File: src/rtl/pipe_stage_reg.sv
// Generic pipeline stage register with valid/ready handshakes on both sides, optional
// two-entry skid buffer, flush, occupancy report and a saturating back-pressure counter.
module pipe_stage_reg #(
  parameter int unsigned          DATA_W    = 65,
  parameter logic [DATA_W-1:0]    RESET_VAL = '0,
  parameter int unsigned          SKID      = 1,
  parameter int unsigned          CNT_W     = 16
) (
  input  logic              clk,
  input  logic              rst_n,
  input  logic              flush,
  input  logic              clr_stats,
  input  logic              in_valid,
  output logic              in_ready,
  input  logic [DATA_W-1:0] in_data,
  output logic              out_valid,
  input  logic              out_ready,
  output logic [DATA_W-1:0] out_data,
  output logic [1:0]        occupancy,
  output logic [CNT_W-1:0]  stall_cnt
);

  typedef enum logic [1:0] {StEmpty, StOne, StTwo} state_e;

  localparam logic [CNT_W-1:0] CntMax = '1;

  state_e            state_q, state_d;
  logic [DATA_W-1:0] main_q, main_d;
  logic [DATA_W-1:0] skid_d, skid_val;
  logic [CNT_W-1:0]  cnt_q, cnt_d;
  logic              in_fire, out_fire;

  assign out_valid = (state_q != StEmpty);
  assign in_fire   = in_valid & in_ready;
  assign out_fire  = out_valid & out_ready;
  assign out_data  = main_q;
  assign stall_cnt = cnt_q;

  always_comb begin
    state_d = state_q;
    main_d  = main_q;
    skid_d  = skid_val;
    if (flush) begin
      state_d = StEmpty;
      main_d  = RESET_VAL;
      skid_d  = RESET_VAL;
    end else begin
      unique case (state_q)
        StEmpty: begin
          if (in_fire) begin
            state_d = StOne;
            main_d  = in_data;
          end
        end
        StOne: begin
          // Without a skid entry, in_ready implies out_ready while holding one entry.
          if (in_fire && (out_fire || SKID == 0)) begin
            main_d = in_data;
          end else if (in_fire) begin
            state_d = StTwo;
            skid_d  = in_data;
          end else if (out_fire) begin
            state_d = StEmpty;
          end
        end
        StTwo: begin
          if (out_fire) begin
            state_d = StOne;
            main_d  = skid_val;
          end
        end
        default: state_d = StEmpty;
      endcase
    end
  end

  always_comb begin
    occupancy = 2'd0;
    unique case (state_q)
      StOne:   occupancy = 2'd1;
      StTwo:   occupancy = 2'd2;
      default: occupancy = 2'd0;
    endcase
  end

  always_comb begin
    cnt_d = cnt_q;
    if (clr_stats) begin
      cnt_d = '0;
    end else if (out_valid && !out_ready && cnt_q != CntMax) begin
      cnt_d = cnt_q + 1'b1;
    end
  end

  always_ff @(posedge clk) begin
    if (!rst_n) begin
      state_q <= StEmpty;
      main_q  <= RESET_VAL;
      cnt_q   <= '0;
    end else begin
      state_q <= state_d;
      main_q  <= main_d;
      cnt_q   <= cnt_d;
    end
  end

  if (SKID != 0) begin : g_skid
    logic [DATA_W-1:0] skid_q;
    logic              in_ready_q;

    // Registered ready: looks only at the next state, never at the current inputs.
    always_ff @(posedge clk) begin
      if (!rst_n) begin
        skid_q     <= RESET_VAL;
        in_ready_q <= 1'b0;
      end else begin
        skid_q     <= skid_d;
        in_ready_q <= (state_d != StTwo);
      end
    end

    assign skid_val = skid_q;
    assign in_ready = in_ready_q;
  end else begin : g_no_skid
    assign skid_val = RESET_VAL;
    assign in_ready = ~out_valid | out_ready;
  end

endmodule

File: config.mk
export PLATFORM = ihp-sg13g2
export DESIGN_NAME = pipe_stage_reg
export DESIGN_NICKNAME = d
export VERILOG_FILES = /design/src/rtl/pipe_stage_reg.sv
export SDC_FILE = /design/constraint.sdc
export NUM_CORES = 1
export LEC_CHECK = 0
export BUFFER_PORTS_ARGS = -buffer_cell sg13g2_buf_2
export CAP_MARGIN = 25
export CORE_ASPECT_RATIO = 0.7
export CORE_MARGIN = 25
export CORE_UTILIZATION = 60
export CTS_CLUSTER_DIAMETER = 120
export DETAILED_ROUTE_END_ITERATION = 12
export PLACE_DENSITY = 0.94
export SYNTH_ARGS = -nofsm -noshare
export SYNTH_HDL_FRONTEND = slang
export SYNTH_SLANG_ARGS = --single-unit
export TNS_END_PERCENT = 1
File: constraint.sdc
create_clock -name clk -period 2.4 [get_ports clk]
set_clock_uncertainty 0.2 [all_clocks]
set_input_delay 0.12 -clock clk [delete_from_list [all_inputs] [get_ports clk]]
set_output_delay 0.12 -clock clk [all_outputs]
set_load 0.01 [all_outputs]
==> results.txt, run 1 <==
----------------------------------------------------
[Timing]
  Final-report max-slew violation count ... 0
  Final worst hold slack ... ~0.090 ns
  RSZ-0062 raised after global routing ... no
  Slew at the pin closest to its max-slew limit ... around 0.43 ns
  Relative slew margins ... 82.9%
  Number of hold violations in the final report ... 0
  Portion of the clock cycle consumed by the worst path in the final layout ... 76.5%
  FMAX ... between 0.5 and 0.6 GHz
  Number of setup violations in the final report ... 0
  Setup tns final ... 0 ns
  Pins over their fanout limit ... 1
  Shortest clock period the worst path allows after layout ... between 1.5 and 2 ns

[Synth]
  Post-synthesis register bit count ... approximately 150
  Average size of a mapped cell ... between 15 and 20 sq um
  Sequential element share of the synthesized area ... between 50% and 60%
  Cell taking the most area after synthesis ... sg13g2_dfrbpq_1
  Synthesized instance count ... 780
  Post-synth top flop ... sg13g2_dfrbpq_1
  Most common cell in the synthesized netlist ... sg13g2_dfrbpq_1
  Top area cells in the synthesized netlist ... sg13g2_dfrbpq_1 (53%), sg13g2_mux2_1 (9.2%), sg13g2_nand2_1 (7.2%)
  Total standard cell area after synthesis ... about 14000 sq um
  Synth warnings ... 1
  Cell types with the highest counts after synthesis ... sg13g2_dfrbpq_1 (149), sg13g2_nand2_1 (135), sg13g2_a21oi_1 (73), sg13g2_nand4_1 (72), sg13g2_mux2_1 (69)
  Yosys cell types ... 28
  Top cell type's share of synthesized area ... a little over half

[Pwr]
  Internal Dissipation ... between 5 and 6 mW
  Clock power frac ... 43.5%
  Final Power ... approximately 6.7 mW
  Worst IR Drop VDD ... ~4800 uV
  Power density cells ... about 350 nW/um^2
  Leakage dissipation ... between 300 and 400 nW
  Net switching power ... 1.15 mW
  Switching share of power ... ~17%
  Portion of total power attributed to combinational logic ... between 5 and 6%
  Sequential Power Share ... ~50%

[Final layout]
  Post-route cell area ... approximately 19000 sq um
  Layout net count ... roughly 1300
  Area taken by multi-input logic gates ... roughly 5600 sq um
  Sequential cell area ... roughly 7300 sq um
  Number of antenna diodes ... 0
  Layout cell share with drive strength beyond 1 ... 16.8%
  Filler Cells Inserted ... 696
  Layout overhead on the synthesized area ... 38.9%

[Clocking]
  Number of clock buffers inserted by TritonCTS ... just under 50
  CTS Sinks ... about 150
  Root buffer cell ... sg13g2_buf_8
  Quantity of gates resized following cts ... 0
  Maximum buffer depth of the clock tree ... 3
  TritonCTS clock tree ... built
  Count of H-tree levels built during CTS ... 5
  Setup fix buffers added after clock tree synthesis ... 0
  Clock latency on the worst-skew pair ... about 0.37 ns
  Clock slew at reported path FFs ... ~0.030 ns

[Route]
  Wirelength, routed ... approximately 36000 um
  Count of unresolved DRC violations after routing ... 0
  Post-route antenna net violation count ... 0
  DR vias/cell ... 6.12
  Detailed-route via count ... approximately 7600
  Pre-Repair DR Iteration Count ... 5
  Routed length per placed instance ... between 20 and 30 um
  Iteration-0 DRC Markers ... about 640

[GRT]
  Wire length of the first global-routing pass ... 54400 um
  Combined global-route utilization of all metal layers ... between 10% and 20%
  Initial antenna violation count ... 0
  Congestion Overflow GR ... 0
  Largest net degree at the start of global routing ... 17
  Number of global-route vias before repair ... ~7400

[Job]
  Number of max-capacitance violations reported ... 0

[Critical path]
  Data arrival, critical path ... about 1.9 ns
  Critical path launch point type ... flop
  Critical Setup Path Class ... reg -> reg
  CP Capture Type ... flop
  Highest net fanout along the worst path ... 8
  Required time of the critical path ... 2.43 ns

[Status]
  Outcome ... complete, but fails checks
  Violations in the final reports ... max-fanout violations

[Placement]
  Instance area at placement ... 16200 sq um
  Quantity of I/O buffers inserted on ports ... roughly 160
  Detailed-placement wirelength estimate ... about 23000 um
  Placer Congestion ... just over 0.5

[Die]
  Site row count ... 33
  Initial core utilization ... roughly 61%
  Width of the die ... about 230 um
  Die ar. ... 40600 sq um
  Tap Cells ... 0
  Core Region ... between 20000 and 25000 sq um
  Number of primary I/O pins ... 156
  DIE HEIGHT ... between 150 and 200 um

[Worst hold path]
  Worst min-delay path category ... reg -> reg

----------------------------------------------------
## critical path, cell delays in order (launching register included)
cell             delay, ns
sg13g2_dfrbpq_1       0.24
sg13g2_nand3b_1       0.14
sg13g2_a21o_1         0.22
sg13g2_and2_1         0.25
sg13g2_buf_1          0.28
sg13g2_buf_1          0.24
sg13g2_o21ai_1        0.12
## power groups by stage
stage	Clock (mW)	Combinational, mW	Sequential (mW)
6_report	2.92	0.377	3.42
2_1_floorplan	0	0.163	3.45
4_1_cts	2.88	0.354	3.42
5_1_grt	3.04	0.410	3.43
3_3_place_gp	0	0.268	3.45
3_5_place_dp	0	0.276	3.45
## layer usage
layer / share of wire, % / GRT usage, % / wire, um
Metal5: 0.092 / 0 / 33
Metal2: 54 / 31.2 / 19300
Metal3: 39 / 16.4 / 14000
Metal4: 6.8 / 0.713 / 2440
## what timing repair did
action,4_1_cts,5_1_grt
hold endpoints to repair,148,0
endpoints found under the setup margin,0,0
hold buffers,75,0
## cell usage in the layout, fill, tap and decap left out
cell / netlist / routed
sg13g2_mux2_1: 69 / 69
sg13g2_and3_1: 6 / 6
sg13g2_buf_1: 33 / 103
sg13g2_inv_1: 9 / 20
sg13g2_a21o_1: 1 / 1
sg13g2_nor2_1: 13 / 13
sg13g2_and2_1: 11 / 11
sg13g2_nor2b_1: 1 / 1
sg13g2_or2_1: 1 / 1
sg13g2_nand3b_1: 2 / 2
sg13g2_buf_2: 32 / 158
sg13g2_nand3_1: 7 / 7
sg13g2_nand4_1: 72 / 72
sg13g2_nand2b_1: 67 / 67
sg13g2_o21ai_1: 67 / 67
sg13g2_a21oi_1: 73 / 73
sg13g2_nor3_2: 1 / 1
sg13g2_nor4_2: 1 / 1
sg13g2_tiehi: 1 / 149
sg13g2_buf_8: 7 / 33
sg13g2_buf_16: 0 / 16
sg13g2_nand2_1: 135 / 135
sg13g2_nor3_1: 6 / 6
sg13g2_nor4_1: 1 / 1
sg13g2_nor2_2: 1 / 1
sg13g2_dfrbpq_1: 149 / 149
sg13g2_dlygate4sd3_1: 0 / 75
sg13g2_and4_1: 7 / 7
sg13g2_a221oi_1: 4 / 4
## metrics by stage
stage          cells  utilization (%)  setup WS [ns]
2_1_floorplan    928                -           1.11
3_3_place_gp    1113             72.2          0.793
3_5_place_dp    1114             72.2          0.678
4_1_cts         1249             84.7          0.640
5_1_grt         1249             84.7          0.456
6_report        1249             84.7          0.563
## flip-flops by register name, indices dropped and copies added, names as in the netlist
name and count:
state_q 2, stall_cnt 16, g_skid.skid_q 65, out_data 65, in_ready 1
## worst paths after layout
kind | to | depth (start not counted) | start | slack [ns]
setup / recovery | out_data[45]$_SDFFE_PP0P_ | 6 | state_q[1]$_SDFF_PN0_ | 0.56
hold / removal | out_data[41]$_SDFFE_PP0P_ | 2 | out_data[41]$_SDFFE_PP0P_ | 0.09
setup reg to reg | out_data[45]$_SDFFE_PP0P_ | 6 | state_q[1]$_SDFF_PN0_ | 0.56
hold reg to reg | out_data[41]$_SDFFE_PP0P_ | 2 | out_data[41]$_SDFFE_PP0P_ | 0.09
## final cells by class
| class | instances | share of cell area, % |
|---|---|---|
| inverter | 9 | 0.258 |
| tie | 149 | 5.70 |
| sequential | 149 | 38.5 |
| clock buffer | 49 | 7.93 |
| clock inverter | 11 | 0.316 |
| multi-input combinational | 546 | 29.3 |
| timing repair buffer | 336 | 18.0 |
## logic make-up after synthesis
family                 Yosys count  synth area share (%)
muxes                           69                  9.17
and+or+nand+nor                332                  21.7
DFF                            149                  53.5
other                            1                0.0532
buffers and inverters           84                  5.77
AOI/OAI and AO/OA              145                  9.82
No activity file was read; power rests on OpenSTA's default activity.
==> run 2: changes to the inputs <==
--- a/config.mk
+++ b/config.mk
@@ -5,14 +5,15 @@
 export SDC_FILE = /design/constraint.sdc
 export NUM_CORES = 1
 export LEC_CHECK = 0
+export ABC_AREA = 1
 export BUFFER_PORTS_ARGS = -buffer_cell sg13g2_buf_2
 export CAP_MARGIN = 25
 export CORE_ASPECT_RATIO = 0.7
 export CORE_MARGIN = 25
-export CORE_UTILIZATION = 60
+export CORE_UTILIZATION = 55
 export CTS_CLUSTER_DIAMETER = 120
 export DETAILED_ROUTE_END_ITERATION = 12
-export PLACE_DENSITY = 0.94
+export PLACE_DENSITY = 0.89
 export SYNTH_ARGS = -nofsm -noshare
 export SYNTH_HDL_FRONTEND = slang
 export SYNTH_SLANG_ARGS = --single-unit
==> constraint.sdc (replaced) <==
create_clock -name clk -period 1.7 [get_ports clk]
set_clock_uncertainty 0.2 [all_clocks]
set_input_delay 0.085 -clock clk [delete_from_list [all_inputs] [get_ports clk]]
set_output_delay 0.085 -clock clk [all_outputs]
set_load 0.01 [all_outputs]
==> run 2 against run 1 <==
  * The run still ends with max-fanout violations unresolved
  * Largest power group unchanged
  * Via count up 0.61%
  * Critical path type unchanged
  * Worst hold slack about the same
  * Sequential power up 42%
  * Register-to-register slack worse by 0.53 ns
  * Flip-flop and latch count unchanged
  * Critical path depth up 3
  * Non-clock buffer count up 21
==> results.txt, run 2 <==
----------------------------------------------------
[Die]
  Die ar. ... 41000 sq um (was 40600 sq um)
  Tap Cells ... 0 (unchanged)
  Width of the die ... 231 um (was 230 um)
  Core Region ... 22500 sq um (was 22400 sq um)
  Site row count ... 33 (unchanged)
  Initial core utilization ... 56.3% (was 61.0%)
  DIE HEIGHT ... 177 um (was 176 um)
  Number of primary I/O pins ... 156 (unchanged)

[Critical path]
  Cells along the critical path ... nand3_1, nor3_2, nand4_1, nor3_2, buf_2, nand3_1, nor2b_1, nand3_1, a21oi_1 (was nand3b_1, a21o_1, and2_1, buf_1, buf_1, o21ai_1)
  Critical path's largest stage delay ... 0.21 ns (was 0.28 ns)
  Highest net fanout along the worst path ... 3 (was 8)
  Required time of the critical path ... 1.73 ns (was 2.43 ns)
  Critical Setup Path Class ... reg -> reg (unchanged)
  Number of buffers and inverters on the critical path ... 1 (was 2)
  CP Capture Type ... flop (unchanged)
  Critical path launch point type ... flop (unchanged)
  Critical Path Most Common Cell ... sg13g2_nand3_1 (was sg13g2_buf_1)
  Data arrival, critical path ... 1.70 ns (was 1.86 ns)
  Category of cells accounting for the largest share of critical-path delay ... simple AND/OR/NAND/NOR gates (was buffers and inverters)
  Critical-path top delay cell ... sg13g2_dfrbpq_1 (was sg13g2_buf_1)

[Final layout]
  Layout net count ... 1361 (was 1311)
  Layout overhead on the synthesized area ... 45.6% (was 38.9%)
  Area taken by multi-input logic gates ... 4360 sq um (was 5560 sq um)
  Count of non-filler cells in the finished layout ... 1299 (was 1249)
  Number of antenna diodes ... 0 (unchanged)
  Sequential cell area ... 7300 sq um (about the same)
  Commonest cells after routing, fill and taps aside ... sg13g2_a21oi_1 (210), sg13g2_buf_2 (184), sg13g2_tiehi (149) (was sg13g2_buf_2 (158), sg13g2_dfrbpq_1 (149), sg13g2_tiehi (149))
  Layout cell share with drive strength beyond 1 ... 20.0% (was 16.8%)
  Most frequent standard cell in the layout excluding fill and tap cells ... sg13g2_a21oi_1 (was sg13g2_buf_2)
  Post-route cell area ... 18400 sq um (was 19000 sq um)
  Filler Cells Inserted ... 795 (was 696)

[Pwr]
  Leakage dissipation ... 417 nW (was 388 nW)
  Net switching power ... 1.63 mW (was 1.15 mW)
  Portion of total power attributed to combinational logic ... 5.6% (about the same)
  Clock power frac ... 43.3% (was 43.5%)
  Switching share of power ... 17.1% (about the same)
  Sequential Power Share ... 51.1% (was 50.9%)
  Internal Dissipation ... 7.88 mW (was 5.57 mW)
  Worst IR Drop VDD ... 24000 uV (was 4850 uV)
  Power density cells ... 515 nW/um^2 (was 355 nW/um^2)

[Route]
  Wirelength, routed ... 36300 um (was 35800 um)
  Pre-Repair DR Iteration Count ... 5 (unchanged)
  Detailed-route via count ... 7691 (was 7644)
  DR vias/cell ... 5.92 (was 6.12)
  Count of unresolved DRC violations after routing ... 0 (unchanged)
  Routed length per placed instance ... 28.0 um (was 28.7 um)
  Iteration-0 DRC Markers ... 757 (was 635)
  Post-route antenna net violation count ... 0 (unchanged)

[Timing]
  Final WS setup ... 0.0336 ns (was 0.563 ns)
  Slew at the pin closest to its max-slew limit ... 0.230 ns (was 0.428 ns)
  Final-report max-slew violation count ... 0 (unchanged)
  Pins over their fanout limit ... 1 (unchanged)
  Number of hold violations in the final report ... 0 (unchanged)
  Number of setup violations in the final report ... 0 (unchanged)
  RSZ-0062 raised after global routing ... yes (was no)
  Portion of the clock cycle consumed by the worst path in the final layout ... 98.0% (was 76.5%)
  FMAX ... 0.600 GHz (was 0.544 GHz)
  Relative slew margins ... 90.8% (was 82.9%)
  Shortest clock period the worst path allows after layout ... 1.67 ns (was 1.84 ns)

[GRT]
  Largest net degree at the start of global routing ... 17 (unchanged)
  Number of global-route vias before repair ... 7475 (was 7391)
  Initial antenna violation count ... 0 (unchanged)
  Combined global-route utilization of all metal layers ... 11.5% (was 11.7%)
  Congestion Overflow GR ... 0 (unchanged)
  Wire length of the first global-routing pass ... 54300 um (was 54400 um)

[Synth]
  Synthesized instance count ... 798 (was 780)
  Top area cells in the synthesized netlist ... sg13g2_dfrbpq_1 (58%), sg13g2_a21oi_1 (15%), sg13g2_o21ai_1 (9.4%) (was sg13g2_dfrbpq_1 (53%), sg13g2_mux2_1 (9.2%), sg13g2_nand2_1 (7.2%))
  Sequential element share of the synthesized area ... 57.6% (was 53.5%)
  Yosys cell types ... 22 (was 28)
  Synth warnings ... 1 (unchanged)
  Post-synth top flop ... sg13g2_dfrbpq_1 (unchanged)
  Cell types with the highest counts after synthesis ... sg13g2_a21oi_1 (211), sg13g2_dfrbpq_1 (149), sg13g2_o21ai_1 (131), sg13g2_inv_1 (89), sg13g2_nor2_1 (83) (was sg13g2_dfrbpq_1 (149), sg13g2_nand2_1 (135), sg13g2_a21oi_1 (73), sg13g2_nand4_1 (72), sg13g2_mux2_1 (69))
  Post-synthesis register bit count ... 149 (unchanged)
  Total standard cell area after synthesis ... 12700 sq um (was 13700 sq um)
  Average size of a mapped cell ... 15.9 sq um (was 17.5 sq um)
  Most common cell in the synthesized netlist ... sg13g2_a21oi_1 (was sg13g2_dfrbpq_1)
  Cell taking the most area after synthesis ... sg13g2_dfrbpq_1 (unchanged)
  Top cell type's share of synthesized area ... 57.6% (was 53.5%)

[Placement]
  Detailed-placement wirelength estimate ... 22400 um (was 23100 um)
  Placement Setup Slack ... -0.00528 ns (was 0.678 ns)
  Placer Congestion ... 0.527 (was 0.511)
  Quantity of I/O buffers inserted on ports ... 155 (unchanged)
  Total instance count after detailed placement ... 1159 (was 1114)
  Instance area at placement ... 15600 sq um (was 16200 sq um)

[Status]
  Violations in the final reports ... max-fanout violations (unchanged)
  Outcome ... complete, but fails checks (unchanged)

[Clocking]
  CTS Sinks ... 149 (unchanged)
  Clock latency on the worst-skew pair ... 0.36 ns (was 0.37 ns)
  Number of clock buffers inserted by TritonCTS ... 49 (unchanged)
  TritonCTS clock tree ... built (unchanged)
  Clock slew at reported path FFs ... 0.03 ns (about the same)
  Root buffer cell ... sg13g2_buf_8 (unchanged)
  Maximum buffer depth of the clock tree ... 3 (unchanged)
  Count of H-tree levels built during CTS ... 5 (unchanged)

[Job]
  Number of max-capacitance violations reported ... 0 (unchanged)

[Worst hold path]
  Worst min-delay path category ... reg -> reg (unchanged)

----------------------------------------------------
-- run 2: metrics by stage --
step                      hold WS, ns  power [mW]  utilization [%]  TNS (ns)
after floorplan               -0.0237        5.08                -         0
after global placement         0.0499        5.26             69.1         0
after detailed placement       0.0636        5.27             69.1  -0.00528
after CTS                      0.0858        9.41             81.4         0
after global routing           0.0926        9.73             81.9    -0.203
final                          0.0896        9.50             81.9         0
-- run 2: path summary, 6_finish.rpt --
| check | start | to | slack, ns | depth (start not counted) |
|---|---|---|---|---|
| hold / removal | g_skid.skid_q[58]$_SDFFE_PP0P_ | g_skid.skid_q[58]$_SDFFE_PP0P_ | 0.09 | 2 |
| setup reg to reg | stall_cnt[2]$_SDFFE_PP0P_ | stall_cnt[13]$_SDFFE_PP0P_ | 0.03 | 9 |
| setup / recovery | stall_cnt[2]$_SDFFE_PP0P_ | stall_cnt[13]$_SDFFE_PP0P_ | 0.03 | 9 |
| hold reg to reg | g_skid.skid_q[58]$_SDFFE_PP0P_ | g_skid.skid_q[58]$_SDFFE_PP0P_ | 0.09 | 2 |
-- run 2: kinds of logic after synthesis --
| family | after synthesis | synth area share [%] |
|---|---|---|
| flops | 149 | 57.6 |
| simple gates | 150 | 9.42 |
| compound gates | 343 | 24.6 |
| other cells | 1 | 0.0573 |
| buf+inv | 153 | 8.06 |
| xor+xnor | 2 | 0.229 |
-- run 2: power by group through the flow --
| stage | Combinational (mW) | Sequential, mW | Clock (mW) |
|---|---|---|---|
| detailed placement | 0.382 | 4.89 | 0 |
| floorplan | 0.183 | 4.90 | 0 |
| CTS | 0.496 | 4.85 | 4.07 |
| global placement | 0.370 | 4.89 | 0 |
| global route | 0.584 | 4.86 | 4.29 |
| finish | 0.537 | 4.85 | 4.11 |
-- run 2: area by class of cell --
| type | instances | area share [%] |
|---|---|---|
| clock buffer | 49 | 8.15 |
| clock inverter | 11 | 0.325 |
| inverter | 89 | 2.64 |
| multi-input combinational | 495 | 23.7 |
| sequential | 149 | 39.6 |
| tie | 149 | 5.86 |
| timing repair buffer | 357 | 19.8 |
-- run 2: repair_timing --
item	4_1_cts	5_1_grt
resized for setup	0	27
hold buffers	73	0
setup endpoints to repair	7	59
pin swaps	2	6
hold endpoints to repair	149	0
setup buffers	2	5
cloned	0	0
-- run 2: metal layers --
layer / vias to the layer above / track usage, % / wire [um]
Metal1: 3625 / - / -
Metal5: - / 0 / 51
Metal4: 14 / 1.65 / 3350
Metal2: 3578 / 31.6 / 19500
Metal3: 474 / 15.0 / 13400
-- run 2: worst reg2reg max path, stage by stage, from the launching register on --
cell	delay, ns
sg13g2_dfrbpq_1	0.21
sg13g2_nand3_1	0.14
sg13g2_nor3_2	0.10
sg13g2_nand4_1	0.19
sg13g2_nor3_2	0.14
sg13g2_buf_2	0.13
sg13g2_nand3_1	0.12
sg13g2_nor2b_1	0.09
sg13g2_nand3_1	0.11
sg13g2_a21oi_1	0.10
==> run 3: changes to the inputs <==
--- a/config.mk
+++ b/config.mk
@@ -5,12 +5,11 @@
 export SDC_FILE = /design/constraint.sdc
 export NUM_CORES = 1
 export LEC_CHECK = 0
-export ABC_AREA = 1
 export BUFFER_PORTS_ARGS = -buffer_cell sg13g2_buf_2
 export CAP_MARGIN = 25
 export CORE_ASPECT_RATIO = 0.7
 export CORE_MARGIN = 25
-export CORE_UTILIZATION = 55
+export CORE_UTILIZATION = 56
 export CTS_CLUSTER_DIAMETER = 120
 export DETAILED_ROUTE_END_ITERATION = 12
 export PLACE_DENSITY = 0.89
==> constraint.sdc (replaced) <==
create_clock -name clk -period 1.7 [get_ports clk]
set_clock_uncertainty 0.2 [all_clocks]
set_input_delay 0.085 -clock clk [delete_from_list [all_inputs] [get_ports clk]]
set_output_delay 0.085 -clock clk [all_outputs]
set_load 0.02 [all_outputs]
==> run 3 against run 2 <==
  * Largest cell class unchanged
  * Non-clock buffer count shrank 6
  * The run still ends with max-fanout violations unresolved
  * Design area grew 4.3%
  * Die area grew 4.4%
  * Sequential share of layout area shrank 1.6 points
==> results.txt, run 3 (synthesis gave the netlist of run 1 again) <==
----------------------------------------------------
[Final layout]
  Layout cell share with drive strength beyond 1 ... 18.2% (was 20.0%)
  Number of antenna diodes ... 0 (unchanged)
  Layout overhead on the synthesized area ... 40.9% (was 45.6%)
  Final design utilization ... 80.6% (was 81.9%)
  Commonest cells after routing, fill and taps aside ... sg13g2_buf_2 (168), sg13g2_dfrbpq_1 (149), sg13g2_tiehi (149) (was sg13g2_a21oi_1 (210), sg13g2_buf_2 (184), sg13g2_tiehi (149))
  Count of non-filler cells in the finished layout ... 1264 (was 1299)
  Most frequent standard cell in the layout excluding fill and tap cells ... sg13g2_buf_2 (was sg13g2_a21oi_1)
  Layout net count ... 1326 (was 1361)

[Critical path]
  Required time of the critical path ... 1.74 ns (was 1.73 ns)
  Critical path launch point type ... flop (unchanged)
  Data arrival, critical path ... 1.62 ns (was 1.70 ns)
  CP Capture Type ... flop (unchanged)
  Highest net fanout along the worst path ... 8 (was 3)
  Critical Setup Path Class ... reg -> reg (unchanged)

[Placement]
  Placer Congestion ... 0.535 (was 0.527)
  Total instance count after detailed placement ... 1127 (was 1159)
  Detailed-placement wirelength estimate ... 23000 um (was 22400 um)
  Quantity of I/O buffers inserted on ports ... 155 (unchanged)

[Die]
  Tap Cells ... 0 (unchanged)
  DIE HEIGHT ... 181 um (was 177 um)
  Number of primary I/O pins ... 156 (unchanged)
  Width of the die ... 237 um (was 231 um)
  Die ar. ... 42700 sq um (was 41000 sq um)
  Site row count ... 34 (was 33)
  Core Region ... 23900 sq um (was 22500 sq um)
  Initial core utilization ... 57.2% (was 56.3%)

[GRT]
  Number of global-route vias before repair ... 7226 (was 7475)
  Largest net degree at the start of global routing ... 17 (unchanged)
  Combined global-route utilization of all metal layers ... 10.0% (was 11.5%)
  Wire length of the first global-routing pass ... 49900 um (was 54300 um)
  Initial antenna violation count ... 0 (unchanged)
  Congestion Overflow GR ... 0 (unchanged)

[Status]
  Outcome ... complete, but fails checks (unchanged)
  Violations in the final reports ... max-fanout violations (unchanged)

[Timing]
  Slew at the pin closest to its max-slew limit ... 0.273 ns (was 0.230 ns)
  RSZ-0062 raised after global routing ... no (was yes)
  Final worst hold slack ... 0.0763 ns (was 0.0896 ns)
  Portion of the clock cycle consumed by the worst path in the final layout ... 92.9% (was 98.0%)
  Shortest clock period the worst path allows after layout ... 1.58 ns (was 1.67 ns)
  Relative slew margins ... 89.1% (was 90.8%)
  Number of setup violations in the final report ... 0 (unchanged)
  Number of hold violations in the final report ... 0 (unchanged)
  Final-report max-slew violation count ... 0 (unchanged)
  Pins over their fanout limit ... 1 (unchanged)
  Setup tns final ... 0 ns (unchanged)
  FMAX ... 0.633 GHz (was 0.600 GHz)

[Clocking]
  Clock latency on the worst-skew pair ... 0.36 ns (about the same)
  Clock slew at reported path FFs ... 0.03 ns (about the same)
  Number of clock buffers inserted by TritonCTS ... 49 (unchanged)
  Root buffer cell ... sg13g2_buf_8 (unchanged)
  Maximum buffer depth of the clock tree ... 3 (unchanged)
  Count of H-tree levels built during CTS ... 5 (unchanged)
  TritonCTS clock tree ... built (unchanged)
  CTS Sinks ... 149 (unchanged)
  Setup fix buffers added after clock tree synthesis ... 0 (was 2)

[Job]
  Number of max-capacitance violations reported ... 0 (unchanged)

[Route]
  DR vias/cell ... 5.70 (was 5.92)
  Routed length per placed instance ... 25.5 um (was 28.0 um)
  Post-route antenna net violation count ... 0 (unchanged)
  Detailed-route via count ... 7205 (was 7691)
  Wirelength, routed ... 32200 um (was 36300 um)
  Iteration-0 DRC Markers ... 520 (was 757)
  Pre-Repair DR Iteration Count ... 4 (was 5)
  Count of unresolved DRC violations after routing ... 0 (unchanged)

[Pwr]
  Leakage dissipation ... 457 nW (was 417 nW)
  Power density cells ... 490 nW/um^2 (was 515 nW/um^2)
  Worst IR Drop VDD ... 12800 uV (was 24000 uV)

[Worst hold path]
  Worst min-delay path category ... in -> reg (was reg -> reg)

----------------------------------------------------
==> run 3: cell types whose count changed in the layout (fill, tap and decap cells not counted), sizes merged, moves of 9 or more <==
cell / change
mux2: +69
nand4: +69
buf: -10
nor2: -72
a21oi: -139
and2: +9
nand2: +92
inv: -80
nand2b: +67
o21ai: -64
==> run 3: path summary, 6_finish.rpt <==
kind / cells past startpoint / endpoint / slack (ns) / start
min reg2reg: 2 / out_data[15]$_SDFFE_PP0P_ / 0.09 / out_data[15]$_SDFFE_PP0P_
max reg2reg: 6 / state_q[1]$_SDFF_PN0_ / 0.12 / state_q[1]$_SDFF_PN0_
min: 4 / g_skid.skid_q[44]$_SDFFE_PP0P_ / 0.08 / in_data[44]
max: 6 / state_q[1]$_SDFF_PN0_ / 0.12 / state_q[1]$_SDFF_PN0_
==> run 3: cell type report <==
type | instances | area (sq um)
Timing Repair Buffer | 351 | 3670
Clock inverter | 11 | 59.9
Multi-Input combinational cell | 546 | 5570
Inverter | 9 | 49.0
Fill cell | 861 | 4640
Sequential cell | 149 | 7300
Tie cell | 149 | 1080
Clock buffer | 49 | 1500
==> run 3: what timing repair did <==
item / in CTS / in global routing
endpoints found under the hold margin: 149 / 0
gates resized for setup: 0 / 2
endpoints found under the setup margin: 0 / 2
hold buffers: 77 / 0
==> run 3: stage by stage <==
| stage | power, mW | area [sq um] | setup WS (ns) |
|---|---|---|---|
| 6_report | 9.42 | 19200 | 0.120 |
| 5_1_grt | 9.68 | 19200 | 0.0360 |
| 4_1_cts | 9.43 | 19200 | 0.0272 |
| 3_5_place_dp | 5.29 | 16400 | 0.181 |
| 3_3_place_gp | 5.28 | 16400 | 0.266 |
| 2_1_floorplan | 5.12 | 14700 | 0.366 |
==> run 3: worst max-delay path, stage by stage (launching register included) <==
cell and delay, ns:
sg13g2_dfrbpq_1 0.24, sg13g2_nor2b_1 0.17, sg13g2_buf_4 0.16, sg13g2_buf_1 0.12
sg13g2_o21ai_1 0.10, sg13g2_dlygate4sd3_1 0.41, sg13g2_nor2_1 0.06
==> run 3: per-layer routing <==
metal / wire (um) / track usage [%]
Metal5: 0 / 0
Metal4: 1600 / 0.443
Metal3: 12900 / 14.8
Metal2: 17700 / 25.9
==> run 3: report_power, final <==
part | internal, mW | switching (mW) | total, mW
sequential | 4.81 | 0.0196 | 4.83
clock | 2.81 | 1.24 | 4.05
combinational | 0.251 | 0.293 | 0.544
total | 7.87 | 1.55 | 9.42
